This design was run with modified .lib files in place of the original ASAP7 PDK's. Gate delays, capacitances and power were changed (see the excerpt below), so these are not the results of the original ASAP7. The PDK's .lef, .gds and wire RC files are unchanged.

===== config.mk =====
export PLATFORM = asap7
export DESIGN_NAME = y_stream_monitor
export DESIGN_NICKNAME = d
export VERILOG_FILES = /design/src/rtl/y_stream_monitor.sv
export SDC_FILE = /design/constraint.sdc
export NUM_CORES = 1
export LEC_CHECK = 0
export ABC_AREA = 1
export BUFFER_PORTS_ARGS = -buffer_cell BUFx4_ASAP7_75t_R
export CORE_UTILIZATION = 40
export CORNER = WC
export CTS_BUF_LIST = BUFx16f_ASAP7_75t_R
export DETAILED_ROUTE_END_ITERATION = 8
export GPL_TIMING_DRIVEN = 0
export HOLD_SLACK_MARGIN = 6.0
export SLEW_MARGIN = 20
export SYNTH_ARGS = -nofsm -noshare
export SYNTH_HDL_FRONTEND = slang
export SYNTH_SLANG_ARGS = --single-unit
export WC_NLDM_LIB_FILES = /design/modified/asap7sc7p5t_AO_RVT_SS_nldm_211120.lib /design/modified/asap7sc7p5t_INVBUF_RVT_SS_nldm_220122.lib /design/modified/asap7sc7p5t_OA_RVT_SS_nldm_211120.lib /design/modified/asap7sc7p5t_SIMPLE_RVT_SS_nldm_211120.lib /design/modified/asap7sc7p5t_SEQ_RVT_SS_nldm_220123.lib

===== constraint.sdc =====
# times in ps, capacitances in fF
create_clock -name clk -period 700 [get_ports clk]
set_input_delay 140 -clock clk [delete_from_list [all_inputs] [get_ports clk]]
set_output_delay 140 -clock clk [all_outputs]
set_load 1 [all_outputs]

===== src/rtl/y_stream_monitor.sv =====
// Serial monitor for the upstream sequence output: overlapping pattern match,
// saturating match counter, and current/longest run-of-ones tracking.
//   state | meaning
//   FILL  | fewer than PAT_LEN samples taken since reset/clear
//   TRACK | history holds a full window; matches may fire
module y_stream_monitor #(
  parameter int unsigned PAT_LEN = 4,
  parameter logic [PAT_LEN-1:0] PATTERN = 4'b1011,
  parameter int unsigned CNT_W = 8,
  parameter int unsigned RUN_W = 6
) (
  input  logic             clk,
  input  logic             reset,
  input  logic             y_in,
  input  logic             en,
  input  logic             clear,
  output logic             match,
  output logic [CNT_W-1:0] match_count,
  output logic             count_sat,
  output logic [RUN_W-1:0] ones_run,
  output logic [RUN_W-1:0] max_run
);

  typedef enum logic {FILL = 1'b0, TRACK = 1'b1} state_t;

  state_t             state_q, state_d;
  logic [2:0]         fill_q, fill_d;
  logic [PAT_LEN-1:0] hist_q, hist_d;
  logic               match_q, match_d;
  logic [CNT_W-1:0]   count_q, count_d;
  logic               sat_q, sat_d;
  logic [RUN_W-1:0]   run_q, run_d;
  logic [RUN_W-1:0]   max_q, max_d;
  logic               full;

  always_ff @(posedge clk) begin
    if (reset) begin
      state_q <= FILL;
      fill_q  <= '0;
      hist_q  <= '0;
      match_q <= 1'b0;
      count_q <= '0;
      sat_q   <= 1'b0;
      run_q   <= '0;
      max_q   <= '0;
    end else begin
      state_q <= state_d;
      fill_q  <= fill_d;
      hist_q  <= hist_d;
      match_q <= match_d;
      count_q <= count_d;
      sat_q   <= sat_d;
      run_q   <= run_d;
      max_q   <= max_d;
    end
  end

  always_comb begin
    state_d = state_q;
    fill_d  = fill_q;
    hist_d  = hist_q;
    match_d = 1'b0;
    count_d = count_q;
    sat_d   = sat_q;
    run_d   = run_q;
    max_d   = max_q;
    full    = 1'b0;
    if (clear) begin
      // a sample arriving together with clear is dropped
      state_d = FILL;
      fill_d  = '0;
      hist_d  = '0;
      count_d = '0;
      sat_d   = 1'b0;
      run_d   = '0;
      max_d   = '0;
    end else if (en) begin
      hist_d = {hist_q[PAT_LEN-2:0], y_in};
      full   = (state_q == TRACK) || (fill_q == 3'(PAT_LEN - 1));
      if (full) begin
        state_d = TRACK;
      end else begin
        fill_d = fill_q + 3'd1;
      end
      match_d = full && (hist_d == PATTERN);
      if (match_d && (count_q != '1)) begin
        count_d = count_q + CNT_W'(1);
      end
      sat_d = sat_q || (count_d == '1);
      if (y_in) begin
        if (run_q != '1) begin
          run_d = run_q + RUN_W'(1);
        end
      end else begin
        run_d = '0;
      end
      max_d = (run_d > max_q) ? run_d : max_q;
    end
  end

  assign match       = match_q;
  assign match_count = count_q;
  assign count_sat   = sat_q;
  assign ones_run    = run_q;
  assign max_run     = max_q;

endmodule


===== asap7_excerpts/config.mk =====
# From asap7/config.mk (excerpt)
# A value set with ?= is a default, which the design's own settings replace.
export DONT_USE_CELLS          = *x1p*_ASAP7* *xp*_ASAP7*
export DONT_USE_CELLS          += SDF* ICG*
export IO_PLACER_H             ?= M4
export IO_PLACER_V             ?= M5
export PLACE_DENSITY ?= 0.60
export MIN_ROUTING_LAYER       ?= M2
export MIN_CLK_ROUTING_LAYER   ?= M4
export MAX_ROUTING_LAYER       ?= M7

===== asap7_excerpts/tech.lef =====
# From asap7/lef/asap7_tech_1x_201209.lef (excerpt)
LAYER M1
  TYPE ROUTING ;
  DIRECTION VERTICAL ;
  PITCH 0.036 ;
  WIDTH 0.018 ;
END M1
LAYER M2
  TYPE ROUTING ;
  DIRECTION HORIZONTAL ;
  WIDTH 0.018 ;
  PITCH 0.045 0.036 ;
END M2
LAYER M3
  TYPE ROUTING ;
  DIRECTION VERTICAL ;
  PITCH 0.036 ;
  WIDTH 0.018 ;
END M3
LAYER M4
  TYPE ROUTING ;
  DIRECTION HORIZONTAL ;
  PITCH 0.048 ;
  WIDTH 0.024 ;
END M4
LAYER M5
  TYPE ROUTING ;
  DIRECTION VERTICAL ;
  PITCH 0.048 ;
  WIDTH 0.024 ;
END M5
LAYER M6
  TYPE ROUTING ;
  DIRECTION HORIZONTAL ;
  PITCH 0.064 ;
  WIDTH 0.032 ;
END M6
LAYER M7
  TYPE ROUTING ;
  DIRECTION VERTICAL ;
  PITCH 0.064 ;
  WIDTH 0.032 ;
  TYPE ROUTING ;
  DIRECTION VERTICAL ;
END M7
# From asap7/lef/asap7sc7p5t_28_R_1x_220121a.lef (excerpt)
SITE asap7sc7p5t
  CLASS CORE ;
  SIZE 0.054 BY 0.270 ;
END asap7sc7p5t

===== asap7_excerpts/setRC.tcl =====
# From asap7/setRC.tcl (excerpt)
# kohm/um and fF/um, for estimates until the routed wires are extracted.
set_layer_rc -layer M2 -resistance 4.62311E-02 -capacitance 1.84542E-01
set_layer_rc -layer M3 -resistance 3.63251E-02 -capacitance 1.53955E-01
set_layer_rc -layer M4 -resistance 2.03083E-02 -capacitance 1.89434E-01
set_layer_rc -layer M5 -resistance 1.93005E-02 -capacitance 1.71593E-01
set_layer_rc -layer M6 -resistance 1.18619E-02 -capacitance 1.76146E-01
set_layer_rc -layer M7 -resistance 1.25311E-02 -capacitance 1.47030E-01
set_wire_rc -signal -resistance 3.23151E-02 -capacitance 1.73323E-01
set_wire_rc -clock -resistance 5.13971E-02 -capacitance 1.44549E-01

===== asap7_excerpts/modified/cells.lib =====
/* modified .lib (not the original values) */
/* An excerpt, not the whole library; the values are the modified ones that the flow read. It holds,
   for a selection of cell families, the type with the most instances after synthesis of run 1. Some
   cells of the worst setup path after synthesis of run 1 are included. Some of that path's arcs
   have their delay table, with only the index points near the path's slews and loads. Further
   tables are examples, with their first few index points only. All files have the units and
   conditions of the first. Everything else is left out. */
/* /design/modified/asap7sc7p5t_AO_RVT_SS_nldm_211120.lib (modified) */
library (asap7sc7p5t_AO_RVT_SS_nldm_211120) {
  delay_model : table_lookup;
  capacitive_load_unit (1,ff);
  leakage_power_unit : "1pW";
  time_unit : "1ps";
  voltage_unit : "1V";
  nom_voltage : 0.63;
  lu_table_template (delay_template_7x7_x1) {
    variable_1 : input_net_transition;
    variable_2 : total_output_net_capacitance;
  }
  cell (AOI21x1_ASAP7_75t_R) {
    area : 0.11664;
    leakage_power () {
      value : 1428.93;
    }
    pin (Y) {
      direction : output;
      function : "(!A1 * !B) + (!A2 * !B)";
      timing () {
        related_pin : "A1";
        timing_sense : negative_unate;
        timing_type : combinational;
        cell_rise (delay_template_7x7_x1) {
          index_1 ("20, 40");
          index_2 ("5.76, 11.52");
          values ( \
            "58.8785, 101.296", \
            "64.5335, 107.029" \
          );
        }
      }
    }
    pin (A1) {
      direction : input;
      capacitance : 1.33828;
      rise_capacitance : 1.32705;
      fall_capacitance : 1.33828;
    }
    pin (A2) {
      direction : input;
      capacitance : 1.15096;
      rise_capacitance : 1.15096;
      fall_capacitance : 1.14803;
    }
    pin (B) {
      direction : input;
      capacitance : 1.38626;
      rise_capacitance : 1.38626;
      fall_capacitance : 1.38351;
    }
  }
}
/* /design/modified/asap7sc7p5t_INVBUF_RVT_SS_nldm_220122.lib (modified) */
library (asap7sc7p5t_INVBUF_RVT_SS_nldm_211120) {
  lu_table_template (delay_template_7x7_x1) {
    variable_1 : input_net_transition;
    variable_2 : total_output_net_capacitance;
  }
  cell (BUFx3_ASAP7_75t_R) {
    area : 0.08748;
    leakage_power () {
      value : 2093.35;
    }
    pin (Y) {
      direction : output;
      function : "A";
      timing () {
        related_pin : "A";
        timing_sense : positive_unate;
        timing_type : combinational;
        cell_rise (delay_template_7x7_x1) {
          index_1 ("5, 10");
          index_2 ("1.44, 2.88, 5.76");
          values ( \
            "22.6929, 26.6567, 33.6824", \
            "24.554, 28.5009, 35.5402" \
          );
        }
      }
    }
    pin (A) {
      direction : input;
      capacitance : 0.652355;
      rise_capacitance : 0.652298;
      fall_capacitance : 0.652355;
    }
  }
  cell (INVx1_ASAP7_75t_R) {
    area : 0.04374;
    leakage_power () {
      value : 657.657;
    }
    pin (Y) {
      direction : output;
      function : "!A";
    }
    pin (A) {
      direction : input;
      capacitance : 0.706095;
      rise_capacitance : 0.706095;
      fall_capacitance : 0.705297;
    }
  }
  cell (INVx2_ASAP7_75t_R) {
    area : 0.05832;
    pin (Y) {
      direction : output;
      function : "!A";
      timing () {
        related_pin : "A";
        timing_sense : negative_unate;
        timing_type : combinational;
        cell_fall (delay_template_7x7_x1) {
          index_1 ("40, 80");
          index_2 ("1.44, 2.88");
          values ( \
            "19.4795, 26.0292", \
            "26.2959, 35.6032" \
          );
        }
      }
    }
    pin (A) {
      direction : input;
      capacitance : 1.35342;
      rise_capacitance : 1.35342;
      fall_capacitance : 1.35133;
    }
  }
}
/* /design/modified/asap7sc7p5t_OA_RVT_SS_nldm_211120.lib (modified) */
library (asap7sc7p5t_OA_RVT_SS_nldm_211120) {
  lu_table_template (delay_template_7x7_x1) {
    variable_1 : input_net_transition;
    variable_2 : total_output_net_capacitance;
  }
  power_lut_template (power_template_7x7_x1) {
    variable_1 : input_transition_time;
    variable_2 : total_output_net_capacitance;
  }
  cell (OAI21x1_ASAP7_75t_R) {
    area : 0.11664;
    leakage_power () {
      value : 1451;
    }
    pin (Y) {
      direction : output;
      function : "(!A1 * !A2) + (!B)";
      timing () {
        related_pin : "A1";
        timing_sense : negative_unate;
        timing_type : combinational;
        cell_rise (delay_template_7x7_x1) {
          index_1 ("10, 20, 40");
          index_2 ("0.72, 1.44, 2.88, 5.76");
          values ( \
            "18.3404, 23.5064, 33.8016, 54.0717", \
            "21.6987, 26.8777, 37.1918, 57.5045", \
            "27.6298, 33.7767, 43.9798, 64.4436" \
          );
        }
      }
      internal_power () {
        related_pin : "B";
        when : "(!A1 * A2)";
        rise_power (power_template_7x7_x1) {
          index_1 ("5, 10");
          index_2 ("0.72, 1.44");
          values ( \
            "0.203044, 0.205585", \
            "0.199435, 0.20197" \
          );
        }
      }
    }
    pin (A1) {
      direction : input;
      capacitance : 1.12078;
      rise_capacitance : 1.12078;
      fall_capacitance : 1.11014;
    }
    pin (A2) {
      direction : input;
      capacitance : 0.95306;
      rise_capacitance : 0.95306;
      fall_capacitance : 0.951024;
    }
    pin (B) {
      direction : input;
      capacitance : 1.27264;
      rise_capacitance : 1.27164;
      fall_capacitance : 1.27264;
    }
  }
}
/* /design/modified/asap7sc7p5t_SIMPLE_RVT_SS_nldm_211120.lib (modified) */
library (asap7sc7p5t_SIMPLE_RVT_SS_nldm_211120) {
  lu_table_template (delay_template_7x7_x1) {
    variable_1 : input_net_transition;
    variable_2 : total_output_net_capacitance;
  }
  power_lut_template (power_template_7x7_x1) {
    variable_1 : input_transition_time;
    variable_2 : total_output_net_capacitance;
  }
  cell (AND2x4_ASAP7_75t_R) {
    area : 0.1458;
    pin (Y) {
      direction : output;
      function : "(A * B)";
      timing () {
        related_pin : "B";
        timing_sense : positive_unate;
        timing_type : combinational;
        cell_rise (delay_template_7x7_x1) {
          index_1 ("40, 80");
          index_2 ("2.88, 5.76");
          values ( \
            "46.5783, 53.4574", \
            "57.4015, 64.4827" \
          );
        }
      }
    }
    pin (A) {
      direction : input;
      capacitance : 0.962341;
      rise_capacitance : 0.962341;
      fall_capacitance : 0.942599;
    }
    pin (B) {
      direction : input;
      capacitance : 0.924022;
      rise_capacitance : 0.923477;
      fall_capacitance : 0.924022;
    }
  }
  cell (AND3x1_ASAP7_75t_R) {
    area : 0.08748;
    leakage_power () {
      value : 1432.41;
    }
    pin (Y) {
      direction : output;
      function : "(A * B * C)";
    }
    pin (A) {
      direction : input;
      capacitance : 0.554155;
      rise_capacitance : 0.552516;
      fall_capacitance : 0.554155;
    }
    pin (B) {
      direction : input;
      capacitance : 0.516244;
      rise_capacitance : 0.516244;
      fall_capacitance : 0.507004;
    }
    pin (C) {
      direction : input;
      capacitance : 0.515446;
      rise_capacitance : 0.515446;
      fall_capacitance : 0.50442;
    }
  }
  cell (NAND2x1_ASAP7_75t_R) {
    area : 0.08748;
    leakage_power () {
      value : 877.114;
    }
    pin (Y) {
      direction : output;
      function : "(!A) + (!B)";
    }
    pin (A) {
      direction : input;
      capacitance : 0.989642;
      rise_capacitance : 0.989642;
      fall_capacitance : 0.954889;
    }
    pin (B) {
      direction : input;
      capacitance : 0.989155;
      rise_capacitance : 0.989057;
      fall_capacitance : 0.989155;
    }
  }
  cell (NAND2x2_ASAP7_75t_R) {
    area : 0.1458;
    pin (Y) {
      direction : output;
      function : "(!A) + (!B)";
      timing () {
        related_pin : "A";
        timing_sense : negative_unate;
        timing_type : combinational;
        cell_rise (delay_template_7x7_x1) {
          index_1 ("40, 80, 160");
          index_2 ("1.44, 2.88, 5.76");
          values ( \
            "36.8677, 44.4283, 57.5897", \
            "49.5334, 59.9434, 76.8984", \
            "67.3799, 81.5598, 104.607" \
          );
        }
      }
    }
    pin (A) {
      direction : input;
      capacitance : 1.91661;
      rise_capacitance : 1.91661;
      fall_capacitance : 1.85145;
    }
    pin (B) {
      direction : input;
      capacitance : 2.04472;
      rise_capacitance : 2.04472;
      fall_capacitance : 2.04224;
    }
  }
  cell (NOR2x1_ASAP7_75t_R) {
    area : 0.08748;
    leakage_power () {
      value : 1244.33;
    }
    pin (Y) {
      direction : output;
      function : "(!A * !B)";
      timing () {
        related_pin : "A";
        timing_sense : negative_unate;
        timing_type : combinational;
        cell_fall (delay_template_7x7_x1) {
          index_1 ("10, 20");
          index_2 ("0.72, 1.44");
          values ( \
            "17.428, 22.1244", \
            "22.1054, 26.8199" \
          );
        }
      }
      internal_power () {
        related_pin : "B";
        rise_power (power_template_7x7_x1) {
          index_1 ("5, 10, 20");
          index_2 ("0.72, 1.44, 2.88");
          values ( \
            "0.173691, 0.176219, 0.177607", \
            "0.169034, 0.172066, 0.174603", \
            "0.165277, 0.167744, 0.171531" \
          );
        }
      }
    }
    pin (A) {
      direction : input;
      capacitance : 1.07183;
      rise_capacitance : 1.04092;
      fall_capacitance : 1.07183;
    }
    pin (B) {
      direction : input;
      capacitance : 1.08945;
      rise_capacitance : 1.08945;
      fall_capacitance : 1.08748;
    }
  }
  cell (XOR2x2_ASAP7_75t_R) {
    area : 0.16038;
    leakage_power () {
      value : 2600.31;
    }
    pin (Y) {
      direction : output;
      function : "(A * !B) + (!A * B)";
      timing () {
        related_pin : "A";
        timing_sense : positive_unate;
        timing_type : combinational;
        when : "!B";
        cell_rise (delay_template_7x7_x1) {
          index_1 ("5, 10");
          index_2 ("1.44, 2.88, 5.76");
          values ( \
            "43.4114, 51.4354, 65.2605", \
            "45.3256, 53.3324, 67.1478" \
          );
        }
      }
    }
    pin (A) {
      direction : input;
      capacitance : 1.15227;
      rise_capacitance : 1.06557;
      fall_capacitance : 1.15227;
    }
    pin (B) {
      direction : input;
      capacitance : 1.22557;
      rise_capacitance : 1.22557;
      fall_capacitance : 1.21469;
    }
  }
}
/* /design/modified/asap7sc7p5t_SEQ_RVT_SS_nldm_220123.lib (modified) */
library (asap7sc7p5t_SEQ_RVT_SS_nldm_220123) {
  lu_table_template (delay_template_7x7) {
    variable_1 : input_net_transition;
    variable_2 : total_output_net_capacitance;
  }
  power_lut_template (passive_power_template_7x1) {
    variable_1 : input_transition_time;
  }
  cell (DFFHQNx1_ASAP7_75t_R) {
    area : 0.2916;
    leakage_power () {
      value : 3903.82;
    }
    pin (QN) {
      direction : output;
      function : "IQN";
      timing () {
        related_pin : "CLK";
        timing_sense : non_unate;
        timing_type : rising_edge;
        cell_rise (delay_template_7x7) {
          index_1 ("5, 10");
          index_2 ("5.76, 11.52");
          values ( \
            "143.205, 192.604", \
            "145.551, 194.953" \
          );
        }
      }
    }
    pin (CLK) {
      direction : input;
      capacitance : 0.571697;
      rise_capacitance : 0.571606;
      fall_capacitance : 0.571697;
      internal_power () {
        when : "(!D * !QN)";
        fall_power (passive_power_template_7x1) {
          index_1 ("5, 10, 20");
          values ( \
            "0.252729, 0.251551, 0.249257" \
          );
        }
      }
    }
    pin (D) {
      direction : input;
      capacitance : 0.671649;
      rise_capacitance : 0.671649;
      fall_capacitance : 0.663881;
    }
    ff (IQN,IQNN) {
      clocked_on : "CLK";
      next_state : "!D";
    }
  }
}

(results with the modified .lib)
**Yosys cells after proc, flatten, opt, wreduce, memory -nomap -nowiden**

Index checks and enable logic that the tools add are counted.

- Register bits: 29
- Input bits: 5
- Output and inout port bits: 22
- Logic and storage cells: 35

- Add/sub/neg operators: 3
- Magnitude comparators: 1
- Equal/unequal tests: 5
- Multiplexer cells: 7
- Bitwise operators: 2
- Reduce and logical (&&, ||, !) cells: 9

Operator list:

| kind | number |
|---|---|
| two-way mux 6 bit | 4 |
| two-way mux 8 bit | 3 |
| adder 8 x 1 -> 8 bit, second input constant | 1 |
| == test 8 bit, second input constant | 1 |
| inequality test 8 bit, second input constant | 1 |
| adder 6 x 1 -> 6 bit, second input constant | 1 |
| greater-than comparator 6 bit | 1 |
| inequality test 6 bit, second input constant | 1 |
| AND reduction 2 bit | 3 |
| == test 4 bit, second input constant | 1 |
| adder 3 x 1 -> 3 bit, second input constant | 1 |
| == test 3 x 2 -> 1 bit, second input constant | 1 |
| OR reduction 3 bit | 1 |
| logical AND 1 bit | 2 |
| logical OR 1 bit | 2 |
| inverter 1 bit | 2 |
| OR reduction 2 bit | 1 |

**Longest topological paths before layout**

Gate-level depths: netlist of run 1.

- Word-level depth: 9
- Depth in mapped cells: 11
- Depth with buffers taken out: 11

**Least setup slack after synthesis of run 1**

Ideal clock, no wire load.

- Path type: flip-flop to flip-flop
- From: register run_q[1], in the netlist ones_run[1]
- To: register max_q[0], in the netlist max_run[0]
- Library setup time: 38.8 ps
- Data arrival time: 626.6 ps
- Required time: 661.2 ps
- Slack: 34.6 ps
- Stages on the path, launching flop included: 12
- Buffers on the path: 0
- Period minus slack after synthesis: 665.4 ps
- Path through: DFFHQNx1 NOR2x2 NAND2x2 NOR2x2 NOR2x2 AND2x4 NOR2x1 OAI21x1 INVx2 AOI21x1 NOR2x1 NOR2x1

- Word-level cells in the longest chain between the ends: 7
- Elaborated cells on any way between the ends: 8
- Classes of those cells: add/sub: 1; order compare: 1; eq/ne: 1; mux: 4; reduce/logical: 1

Ends and longest elaborated chain:

| item | line | text |
|---|---|---|
| from (decl) | 32 | `logic [RUN_W-1:0] run_q, run_d;` |
| from (signal assigned) | 53 | `run_q <= run_d;` |
| adder 6 x 1 -> 6 bit or inequality test 6 bit (tied branches) | 92, 91 |  |
| two-way mux 6 bit (*) | 91 | `if (run_q != '1) begin` |
| two-way mux 6 bit (*) | 90 | `if (y_in) begin` |
| two-way mux 6 bit (*) | 77 | `end else if (en) begin` |
| two-way mux 6 bit (*) | 68 | `if (clear) begin` |
| greater-than comparator 6 bit | 97 | `max_d = (run_d > max_q) ? run_d : max_q;` |
| AND reduction 2 bit (no line) | n/a |  |
| to (signal assigned) | 54 | `max_q <= max_d;` |
| to (decl) | 33 | `logic [RUN_W-1:0] max_q, max_d;` |

Mark *: on every way between the ends. The rest lies on a longest branch, timed or not. The select of a mux whose other input is x is not followed.
A chain may end at the register's enable or synchronous reset.

**Worst setup path in the final report of run 1**

- From: register run_q[0], in the netlist ones_run[0]
- To: register max_q[5], in the netlist max_run[5]

The elaborated chain is that of the path after synthesis.

**Cells and area after synthesis of run 1, for the excerpt's cell types**

Cells by type:

| cell type | number | area (sq um) |
|---|---|---|
| INVx1 | 38 | 1.662 |
| DFFHQNx1 | 29 | 8.456 |
| NOR2x1 | 26 | 2.274 |
| OAI21x1 | 19 | 2.216 |
| AND3x1 | 16 | 1.400 |
| AOI21x1 | 9 | 1.050 |
| NAND2x1 | 8 | 0.700 |
| INVx2 | 6 | 0.350 |
| BUFx3 | 2 | 0.175 |
| XOR2x2 | 1 | 0.160 |
| AND2x4 | 1 | 0.146 |
| NAND2x2 | 1 | 0.146 |
| types not in the excerpt (15) | 49 | 5.570 |
| total | 205 | 24.305 |

**Worst setup path after synthesis of run 1, arc by arc**

Ideal clock, no wire load.

- Path type: flip-flop to flip-flop
- Clock arrival at the launching flip-flop: 0.0 ps

Arcs:

| cell type | pins | edges | input slew (ps) | fanout | load (fF) | arc delay (ps) |
|---|---|---|---|---|---|---|
| DFFHQNx1 | CLK to QN | rise to rise | 0.0 | 5 | 6.04 | 143.2 |
| NOR2x2 | B to Y | rise to fall | 131.1 | 6 | 5.85 | 74.0 |
| NAND2x2 | A to Y | fall to rise | 76.7 | 3 | 4.10 | 65.7 |
| NOR2x2 | B to Y | rise to fall | 74.7 | 2 | 3.15 | 44.6 |
| NOR2x2 | B to Y | fall to rise | 49.5 | 3 | 2.45 | 33.9 |
| AND2x4 | B to Y | rise to rise | 43.4 | 1 | 1.04 | 43.1 |
| NOR2x1 | A to Y | rise to fall | 15.9 | 1 | 1.11 | 22.7 |
| OAI21x1 | A1 to Y | fall to rise | 28.8 | 2 | 2.47 | 37.3 |
| INVx2 | A to Y | rise to fall | 54.6 | 1 | 1.34 | 21.4 |
| AOI21x1 | A1 to Y | fall to rise | 22.1 | 6 | 6.40 | 64.2 |
| NOR2x1 | B to Y | rise to fall | 119.9 | 1 | 1.07 | 47.5 |
| NOR2x1 | A to Y | fall to rise | 48.3 | 1 | 0.67 | 29.0 |

- Data arrival time: 626.6 ps
- Required time: 661.2 ps
- Slack: 34.6 ps

(results with the modified .lib)
==> summary.md, run 1 <==
| Metric | Value |
|---|---|
| FILL cells | `333` |
| Syn nets | `210` |
| Period utilization | `92.3%` |
| Row count | `28` |
| Clock Root Buffer | `BUFx16f` |
| Fraction of registers with async set/reset | `0%` |
| Final HPWL DP | `327 µm` |
| Die ar. | `95.9 µm²` |
| Synthesized flop and latch total | `29` |
| Max Cap Viol | `0` |
| Highest Clock Rate | `1550 MHz` |
| Internal power | `0.0000697 W` |
| Sequential Area | `8.47 µm²` |
| CTS tree | `done` |
| Min-delay src | `match_count[5]` |
| Hold Path Depth | `1` |
| CP Class | `reg -> reg` |
| DRT iter0 DRCs | `15` |
| Clk pwr share | `68.1%` |
| Worst-margin pin slew | `129 ps` |
| Tot Pwr | `0.0000979 W` |
| Most frequent cell after synthesis | `INVx1` |
| Number of iterations in the first detailed-routing pass | `3` |
| # IOs | `27` |
| Vias in the first global route | `~1.6k` |
| Wl on M2 | `194 µm` |
| Commonest cells in the synthesized netlist | `INVx1 (38), DFFHQNx1 (29), NOR2x1 (26)` |
| R2R Path Start | `ones_run[0]` |
| Starting Density | `41.6%` |
| Worst setup SP type | `flop` |
| Chip height | `9.80 µm` |
| Ranking of synthesized cells by area | `DFFHQNx1 (35%), NOR2x1 (9.4%), OAI21x1 (9.1%), INVx1 (6.8%), AND3x1 (5.8%)` |
| Top-area cell type share of the netlist area | `34.8%` |
| CTS Buffer Depth | `2` |
| Antenna Diode Count | `0` |
| Syn. warnings | `1` |
| Final GP Congestion | `0.508` |
| GRT Overall Usage | `5.65%` |
| M3 wire len | `171 µm` |
| Critical Path Max Stage Delay | `134 ps` |
| Critical-path maximum fanout | `6` |
| Leak Pwr | `396 nW` |
| Final WS setup | `54.1 ps` |
| Pin count of the biggest net entering global routing | `11` |
| Share of post-route cells with drive strength above 1 | `between 20 and 30%` |
| WP data arrival | `675 ps` |
| RSZ-0062 raised after global routing | `no` |
| Core ar. | `58.4 µm²` |
| Worst Reg-to-Reg Cells | `12` |
| TritonCTS Sinks | `29` |
| Primary FF master, synth | `DFFHQNx1` |
| Power per cell area | `around 3200 nW/µm²` |
| Final hold vios | `0` |
| Syn Inst Count | `approximately 210` |
| Worst r2r dst | `max_run[5]` |
| DR vias/cell | `5.61` |
| Netlist cell types | `27` |
| Via count | `between 1.5k and 2k` |
| Nets | `approximately 240` |
| Clk_skew | `4.05 ps` |
| Leading area contributor after synthesis | `DFFHQNx1` |
| Die Wd | `9.80 µm` |
| Hold path endpoint | `match_count[5]` |
| H-tree depth | `2` |
| Max Slew Vio Count | `0` |
| Slew HR | `59.8%` |
| Clk slew on worst S/H paths | `16 ps` |
| Run status | `finished, final reports clean` |
| Clock Latency Late Sink | `60 ps` |
| WHS | `between 100 and 150 ps` |
| Critical Path RT | `729 ps` |
| Avg WL per Cell | `1.38 µm` |
| P_sw | `about 0.000028 W` |
| Flop pwr share | `23.2%` |
| First-pass GRT wire length | `slightly below 700 µm` |
| Element type at the critical path end | `flop` |
| Sequential share of the synthesized area | `a little over a third` |
| Hold WC Path Type | `reg -> reg` |
| Gr ovfl total | `0` |
| DRC | `0` |
| Tmin final | `646 ps` |
| Synthesized area | `24.3 µm²` |
| Sw Ratio | `28.4%` |
| Port bufs | `25` |
| Fin cells | `295` |
| Logic pwr share | `8.7%` |
| Inst Count DP | `286` |
| Antenna Nets Post-Route | `0` |
| CTS Buf Count | `5` |
| # setup viols final | `0` |
| Cell Chain, Critical Path | `NOR2x2, NAND2x2, NOR2x2, NOR2x2, AND2x4, NOR2x1, OAI21x1, INVx2, AOI21x1, BUFx6f, NOR2x1, NOR2x1` |
| Area delta synth->final | `27.4%` |
| R2R setup slack | `between 50 and 60 ps` |
| Crit-path slowest cell | `DFFHQNx1` |
| Final WL | `406 µm` |
| VDD IR-drop max | `1.54 mV` |
| Multi-input gate area | `13.5 µm²` |
| Syn Area/Cell | `0.119 µm²` |
| Pre-CTS setup slack | `-16.9 ps` |
| Total length of routed M4 wires | `approximately 25 µm` |
[area by class of cell]
cell class,instances,area share (%)
Multi-Input combinational cell,128,43.5
Sequential cell,29,27.4
Timing Repair Buffer,26,8.71
Clock buffer,7,7.25
Inverter,44,6.50
Tap cell,56,5.27
Buffer,4,1.18
Clock inverter,1,0.235
[power by group through the flow]
stage,Clock [W],Sequential (W),Combinational [W]
3_3_place_gp,0,0.0000233,0.00000827
4_1_cts,0.0000677,0.0000227,0.00000832
2_1_floorplan,0,0.0000233,0.00000665
5_1_grt,0.0000689,0.0000227,0.00000897
6_report,0.0000667,0.0000227,0.00000849
3_5_place_dp,0,0.0000233,0.00000830
[worst max-delay path, delay by kind of cell, from the launching register on]
family          cells  cell delay (ps)
simple gates        8              346
compound gates      2               68
flops               1              134
buf+inv             2               64
[repair_timing]
item                                    in CTS  in global routing
setup buffers                                0                  1
gates resized for setup                      1                  0
endpoints found under the setup margin       5                  3
pin swaps                                    0                  1
hold buffers                                 0                  0
[cells in the final DEF, fill, tap and decap left out]
| master | Yosys | final |
|---|---|---|
| BUFx3 | 2 | 2 |
| BUFx2 | 1 | 1 |
| NAND3x1 | 3 | 3 |
| NAND2x1 | 8 | 8 |
| OAI22x1 | 1 | 1 |
| OAI21x1 | 19 | 19 |
| BUFx6f | 0 | 1 |
| AO21x1 | 6 | 6 |
| AND4x1 | 2 | 2 |
| XOR2x2 | 1 | 1 |
| AND2x4 | 1 | 1 |
| AND5x1 | 1 | 1 |
| OA21x2 | 9 | 9 |
| DFFHQNx1 | 29 | 28 |
| DFFHQNx2 | 0 | 1 |
| AOI22x1 | 1 | 1 |
| INVx1 | 38 | 38 |
| BUFx16f | 0 | 7 |
| AOI21x1 | 9 | 9 |
| INVx2 | 6 | 6 |
| NAND2x2 | 1 | 1 |
| BUFx4f | 1 | 1 |
| NOR2x1 | 26 | 26 |
| AO32x1 | 1 | 1 |
| OA211x2 | 1 | 1 |
| INVx3 | 0 | 1 |
| AND3x1 | 16 | 16 |
| NOR2x2 | 4 | 4 |
| NOR3x1 | 2 | 2 |
| AND2x2 | 9 | 9 |
| AO22x1 | 7 | 7 |
| BUFx4 | 0 | 25 |
[worst max-delay path by stage]
stage	to	slack, ps	cells past startpoint	start
after detailed placement	max_run[5]	-17	11	ones_run[1]
after CTS	max_run[1]	21	11	ones_run[1]
after floorplan	max_run[0]	35	11	ones_run[1]
after global placement	max_run[1]	-12	11	ones_run[1]
after global routing	max_run[5]	29	12	ones_run[1]
final	max_run[5]	54	12	ones_run[0]
[through the flow]
| step | utilization [%] | cell area (µm²) | TNS, ps |
|---|---|---|---|
| global route | 53.0 | 31.0 | 0 |
| finish | 53.0 | 31.0 | 0 |
| floorplan | - | 24.3 | 0 |
| detailed placement | 48.8 | 28.5 | -81.1 |
| CTS | 52.8 | 30.8 | 0 |
| global placement | 48.8 | 28.5 | -60.0 |
[sequential cells by signal (all words and copies together), names as in the netlist]
signal	cells
match	1
ones_run	6
count_sat	1
hist_q	3
fill_q	3
match_count	8
max_run	6
state_q	1
[layer usage]
metal  GRT usage [%]  part of all wire (%)  vias up
M2              13.7                    48      857
M3              9.47                    42       51
M1                 -                     -      726
M6                 0                     0        0
M5              2.45                   3.4        0
M4              2.26                   6.2       20
M7                 0                     0        -
[cell families after synthesis]
family / count (synthesis) / synth area share, %
XOR/XNOR: 1 / 0.660
AND/OR/NAND/NOR: 73 / 29.5
flip-flops: 29 / 34.8
buffers and inverters: 48 / 9.78
AO/OA/AOI/OAI: 54 / 25.3
Power figures use the tool's default switching activity.
==> inputs of run 2 (changes only) <==
--- a/config.mk
+++ b/config.mk
@@ -7,12 +7,13 @@
 export LEC_CHECK = 0
 export ABC_AREA = 1
 export BUFFER_PORTS_ARGS = -buffer_cell BUFx4_ASAP7_75t_R
-export CORE_UTILIZATION = 40
+export CORE_UTILIZATION = 50
 export CORNER = WC
 export CTS_BUF_LIST = BUFx16f_ASAP7_75t_R
 export DETAILED_ROUTE_END_ITERATION = 8
 export GPL_TIMING_DRIVEN = 0
 export HOLD_SLACK_MARGIN = 6.0
+export PLACE_DENSITY = 0.73
 export SLEW_MARGIN = 20
 export SYNTH_ARGS = -nofsm -noshare
 export SYNTH_HDL_FRONTEND = slang
(results with the modified .lib)
==> run 2 against run 1 <==
Die area down 16%; register-to-register slack improved by 3 ps; combinational power about the same; non-clock buffer count unchanged; clock power is 18% lower; global-route usage grew 1.2 points; hold slack about the same; critical endpoint unchanged; largest cell class unchanged; largest power group unchanged; highest routed layer unchanged.
==> summary.md, run 2 (synthesis gave the netlist of run 1 again) <==
| Metric | Value |
|---|---|
| Tot Pwr | `between 0.00008 and 0.00009 W` |
| Final WL | `400 µm` |
| Global routing M4 resource utilization | `3.15%` |
| Largest register FFs | `8` |
| Leak Pwr | `388 nW` |
| WP data arrival | `672 ps` |
| Hold WC Path Type | `reg -> reg` |
| Element type at the critical path end | `flop` |
| DP Area | `around 28 µm²` |
| WHS | `109 ps` |
| H-tree depth | `2` |
| Power per cell area | `2830 nW/µm²` |
| GRT Overall Usage | `6.83%` |
| Final HPWL DP | `317 µm` |
| Avg WL per Cell | `1.38 µm` |
| Crit-path slowest cell | `DFFHQNx2` |
| Final hold vios | `0` |
| Final GP Congestion | `0.513` |
| VDD IR-drop max | `1.27 mV` |
| GR Layer Usage M3 | `about an eighth` |
| Final instance area | `between 30 and 40 µm²` |
| # setup viols final | `0` |
| Max Slew Vio Count | `0` |
| Hold Path Depth | `1` |
| First-pass GRT wire length | `690 µm` |
| Share of post-route cells with drive strength above 1 | `29.7%` |
| CTS Buf Count | `5` |
| Wl on M2 | `172 µm` |
| Number of iterations in the first detailed-routing pass | `2` |
| Highest Clock Rate | `~1600 MHz` |
| Run status | `finished, final reports clean` |
| Antenna Diode Count | `0` |
| RSZ-0062 raised after global routing | `no` |
| Gr ovfl total | `0` |
| Busiest layer in global routing | `M2` |
| Clk slew on worst S/H paths | `between 15 and 20 ps` |
| Commonest cells after routing, fill and taps aside | `INVx1 (38), DFFHQNx1 (28), NOR2x1 (26)` |
| Antenna Nets Post-Route | `0` |
| Critical-path maximum fanout | `6` |
| Clock Root Buffer | `BUFx16f` |
| Core ar. | `46.7 µm²` |
| DRC | `0` |
| Die Wd | `8.97 µm` |
| Port bufs | `25` |
| Slew HR | `59.3%` |
| Commonest non-fill, non-tap cell in the layout | `INVx1` |
| # IOs | `27` |
| Worst Reg-to-Reg Cells | `12` |
| Area delta synth->final | `24.7%` |
| Via count | `roughly 1.7k` |
| Clk_skew | `3.82 ps` |
| Critical Path RT | `about 730 ps` |
| Cell Chain, Critical Path | `NOR2x2, NAND2x2, NOR2x2, NOR2x2, AND2x4, NOR2x1, OAI21x1, INVx2, AOI21x1, BUFx6f, NOR2x1, NOR2x1` |
| Pin count of the biggest net entering global routing | `11` |
| M3 wire len | `179 µm` |
| DR vias/cell | `5.97` |
| Starting Density | `52.1%` |
| CP Class | `reg -> reg` |
| Total length of routed M4 wires | `34 µm` |
| FILL cells | `264` |
| TritonCTS Sinks | `29` |
| M2 usage | `15.7%` |
| Period utilization | `91.9%` |
| DRT iter0 DRCs | `20` |
| Die ar. | `80.5 µm²` |
| Max Cap Viol | `0` |
| Hold-fix buffers at CTS | `0` |
| Critical Path Max Stage Delay | `around 140 ps` |
| Nets | `243` |
| CTS Buffer Depth | `2` |
| Worst setup SP type | `flop` |
| Chip height | `8.97 µm` |
| Tmin final | `643 ps` |
| Row count | `25` |
| Vias in the first global route | `1640` |
| Worst-margin pin slew | `130 ps` |
| CTS tree | `done` |
| Clock Latency Late Sink | `60 ps` |
[run 2: cell count changes in the layout (fill, tap and decap cells not counted), sizes merged]
cell / before / now
BUF: 37 / 35
INV: 45 / 47
[run 2: what timing repair did]
item | CTS | global route
pin swaps | 0 | 2
setup buffers | 0 | 1
setup endpoints to repair | 5 | 5
gates resized for setup | 1 | 0
[run 2: power by group]
| part | total, W | switching, W | internal (W) |
|---|---|---|---|
| clock | 0.0000545 | 0.0000218 | 0.0000327 |
| sequential | 0.0000227 | 0.000000394 | 0.0000222 |
| combinational | 0.00000850 | 0.00000542 | 0.00000282 |
[run 2: final timing paths]
check,from,slack (ps),endpoint
setup / recovery,ones_run[1],57,max_run[5]
setup reg to reg,ones_run[1],57,max_run[5]
hold / removal,match_count[5],109,match_count[5]
hold reg to reg,match_count[5],109,match_count[5]
[run 2: metal layers]
metal	share of wire, %	vias up
M7	0	-
M6	0	0
M5	3.3	0
M4	8.5	18
M3	45	72
M2	43	910
M1	-	726
[run 2: area by class of cell]
type	count	area (µm²)	area share, %
multi-input combinational	128	13.5	44.4
sequential	29	8.47	27.9
timing repair buffer	26	2.70	8.90
inverter	44	2.01	6.64
clock buffer	5	1.60	5.29
tap	50	1.46	4.81
buffer	4	0.365	1.20
clock inverter	3	0.233	0.770
[run 2: per-stage QoR]
| step | worst slack (ps) | utilization [%] | setup TNS (ps) | instances |
|---|---|---|---|---|
| after floorplan | 34.6 | - | 0 | 205 |
| after global placement | -8.85 | 60.7 | -42.0 | 280 |
| after detailed placement | -13.3 | 60.7 | -58.8 | 280 |
| after CTS | 20.2 | 64.7 | 0 | 288 |
| after global routing | 34.8 | 65.0 | 0 | 289 |
| final | 56.7 | 65.0 | 0 | 289 |
[run 2: worst max-delay path: cells and delay by family (launching register included)]
family | cells | cell delay, ps
flops | 1 | 141
buf+inv | 2 | 63
compound gates | 2 | 65
simple gates | 8 | 340
==> inputs of run 3 (changes only) <==
--- a/config.mk
+++ b/config.mk
@@ -7,6 +7,7 @@
 export LEC_CHECK = 0
 export ABC_AREA = 1
 export BUFFER_PORTS_ARGS = -buffer_cell BUFx4_ASAP7_75t_R
+export CORE_ASPECT_RATIO = 1.2
 export CORE_UTILIZATION = 50
 export CORNER = WC
 export CTS_BUF_LIST = BUFx16f_ASAP7_75t_R
==> constraint.sdc (replaced) <==
# times in ps, capacitances in fF
create_clock -name clk -period 700 [get_ports clk]
set_input_delay 105 -clock clk [delete_from_list [all_inputs] [get_ports clk]]
set_output_delay 105 -clock clk [all_outputs]
set_load 1 [all_outputs]
(results with the modified .lib)
==> run 3 against run 2 <==
Global-route usage grew 0.12 points; routed wire length is 3.3% higher; power decreased by 3.6%; sequential share of layout area is essentially flat; clock skew is 0.92 ps lower; hold slack got worse by 0.98 ps; critical path depth did not move; count of clock-buffer cells in the layout stayed put; register-to-register slack about the same; flip-flop and latch count stayed put; clock power decreased by 5.7%; cell area hardly changed; critical path type unchanged; largest cell class unchanged; largest power group unchanged.
==> summary.md, run 3 (synthesis gave the netlist of run 1 again) <==
| Metric | Value |
|---|---|
| First-pass GRT wire length | `a little under 700 µm` |
| Final hold vios | `0` |
| Hold path endpoint | `match_count[5]` |
| Die Wd | `8.36 µm` |
| Logic pwr share | `10.3%` |
| Element type at the critical path end | `flop` |
| Final WS setup | `58.2 ps` |
| DR vias/cell | `5.78` |
| Area delta synth->final | `24.7%` |
| Commonest non-fill, non-tap cell in the layout | `INVx1` |
| Antenna Nets Post-Route | `0` |
| R2R setup slack | `between 50 and 60 ps` |
| Hold Path Depth | `1` |
| Worst setup SP type | `flop` |
| Chip height | `about 9.6 µm` |
| Antenna Diode Count | `0` |
| Cell Chain, Critical Path | `NOR2x2, NAND2x2, NOR2x2, NOR2x2, AND2x4, NOR2x1, OAI21x1, INVx2, AOI21x1, BUFx6f, NOR2x1, NOR2x1` |
| WP data arrival | `670 ps` |
| CP Class | `reg -> reg` |
| CTS tree | `done` |
| Critical Path Max Stage Delay | `between 100 and 150 ps` |
| Final GP Congestion | `0.558` |
| Run status | `finished, final reports clean` |
| Share of post-route cells with drive strength above 1 | `29.0%` |
| Worst-margin pin slew | `133 ps` |
| Sum Neg Setup Slack | `0 ps` |
| # setup viols final | `0` |
| Final WL | `slightly above 400 µm` |
| Critical Path RT | `728 ps` |
| Die ar. | `80.6 µm²` |
| Core ar. | `46.1 µm²` |
| Flop pwr share | `27.5%` |
| Tot Pwr | `0.0000827 W` |
| Vias in the first global route | `1681` |
| Pre-CTS setup slack | `-15.2 ps` |
| DRC | `0` |
| Commonest cells after routing, fill and taps aside | `INVx1 (39), DFFHQNx1 (28), NOR2x1 (26)` |
| Number of iterations in the first detailed-routing pass | `3` |
| RSZ-0062 raised after global routing | `no` |
| Clk pwr share | `between 60% and 70%` |
| Crit-path slowest cell | `DFFHQNx2` |
| Inst Count DP | `284` |
| Worst Reg-to-Reg Cells | `12` |
| Clk_skew | `~2.9 ps` |
| Max Cap Viol | `0` |
| Leak Pwr | `386 nW` |
| VDD IR-drop max | `1.08 mV` |
| Clock Latency Late Sink | `slightly below 60 ps` |
| Tmin final | `approximately 640 ps` |
| Hold-fix buffers at CTS | `0` |
| # IOs | `27` |
| CTS Buffer Depth | `2` |
| Period utilization | `about nine tenths` |
| Clk slew on worst S/H paths | `15 ps` |
| Gr ovfl total | `0` |
| TritonCTS Sinks | `29` |
| Internal power | `0.0000572 W` |
| Highest Clock Rate | `1560 MHz` |
| Sw Ratio | `30.4%` |
| Min-delay src | `match_count[5]` |
| Hold WC Path Type | `reg -> reg` |
| Final HPWL DP | `330 µm` |
| Max Slew Vio Count | `0` |
| CTS Buf Count | `5` |
| Port bufs | `25` |
| Fin cells | `292` |
| Power per cell area | `2730 nW/µm²` |
| Clock Root Buffer | `BUFx16f` |
| GRT Overall Usage | `6.94%` |
| R2R Path Start | `ones_run[1]` |
| Avg WL per Cell | `1.41 µm` |
| DRT iter0 DRCs | `25` |
| Slew HR | `58.4%` |
| P_sw | `0.0000251 W` |
| Row count | `27` |
| Nets | `approximately 240` |
| Largest register FFs | `8` |
| H-tree depth | `2` |
| Pin count of the biggest net entering global routing | `11` |
| Starting Density | `52.8%` |
| Worst r2r dst | `max_run[1]` |
| Via count | `approximately 1.7k` |
| Critical-path maximum fanout | `6` |
[run 3: cell count changes in the layout (fill, tap and decap cells not counted), sizes merged]
cell | previous run | this run
INV | 47 | 46
[run 3: worst max path at each step]
stage,from,end,slack [ps],cells past startpoint
6_report,ones_run[1],max_run[1],58,12
5_1_grt,ones_run[1],max_run[1],32,12
3_3_place_gp,ones_run[1],max_run[1],-14,11
2_1_floorplan,ones_run[1],max_run[0],35,11
4_1_cts,ones_run[1],max_run[1],23,11
3_5_place_dp,ones_run[1],max_run[2],-15,11
[run 3: final cells by class]
class	count	area, µm²
clock buffers	5	1.60
repair buffers	26	2.70
clock inverters	2	0.102
flip-flops and latches	29	8.47
plain buffers	4	0.365
fillers	258	15.8
inverters	44	2.01
well taps	54	1.57
multi-input cells	128	13.5
[run 3: power groups by stage]
stage	registers [W]	clock network (W)	logic (W)
floorplan	0.0000233	0	0.00000665
global placement	0.0000233	0	0.00000827
detailed placement	0.0000233	0	0.00000829
CTS	0.0000228	0.0000520	0.00000833
global route	0.0000228	0.0000533	0.00000897
finish	0.0000228	0.0000514	0.00000853
[run 3: repair_timing]
| action | 4_1_cts | 5_1_grt |
|---|---|---|
| hold endpoints to repair | 0 | 0 |
| gates cloned | 0 | 0 |
| setup buffers | 0 | 1 |
| resized for setup | 1 | 0 |
| setup endpoints to repair | 5 | 4 |
| pin swaps | 0 | 1 |
[run 3: per-stage QoR]
step	instance area, µm²	utilization [%]	hold WS [ps]
2_1_floorplan	24.3	-	106
3_3_place_gp	28.4	61.7	108
3_5_place_dp	28.4	61.7	109
4_1_cts	30.2	65.5	109
5_1_grt	30.3	65.8	114
6_report	30.3	65.8	108
[run 3: critical path, delay by kind of cell, from the launching register on]
family,cells,cell delay [ps]
buffers and inverters,2,63
AND/OR/NAND/NOR,8,339
AO/OA/AOI/OAI,2,65
flip-flops,1,141
[run 3: layer usage]
metal  vias up  routed length [µm]  part of all wire (%)  GRT usage (%)
M1         725                   -                     -              -
M2         889                 153                    37           13.5
M3          58                 209                    51           14.8
M4          16                  36                   8.7           3.04
M5           0                  15                   3.6           2.43
M6           0                   0                     0              0
M7           -                   0                     0              0
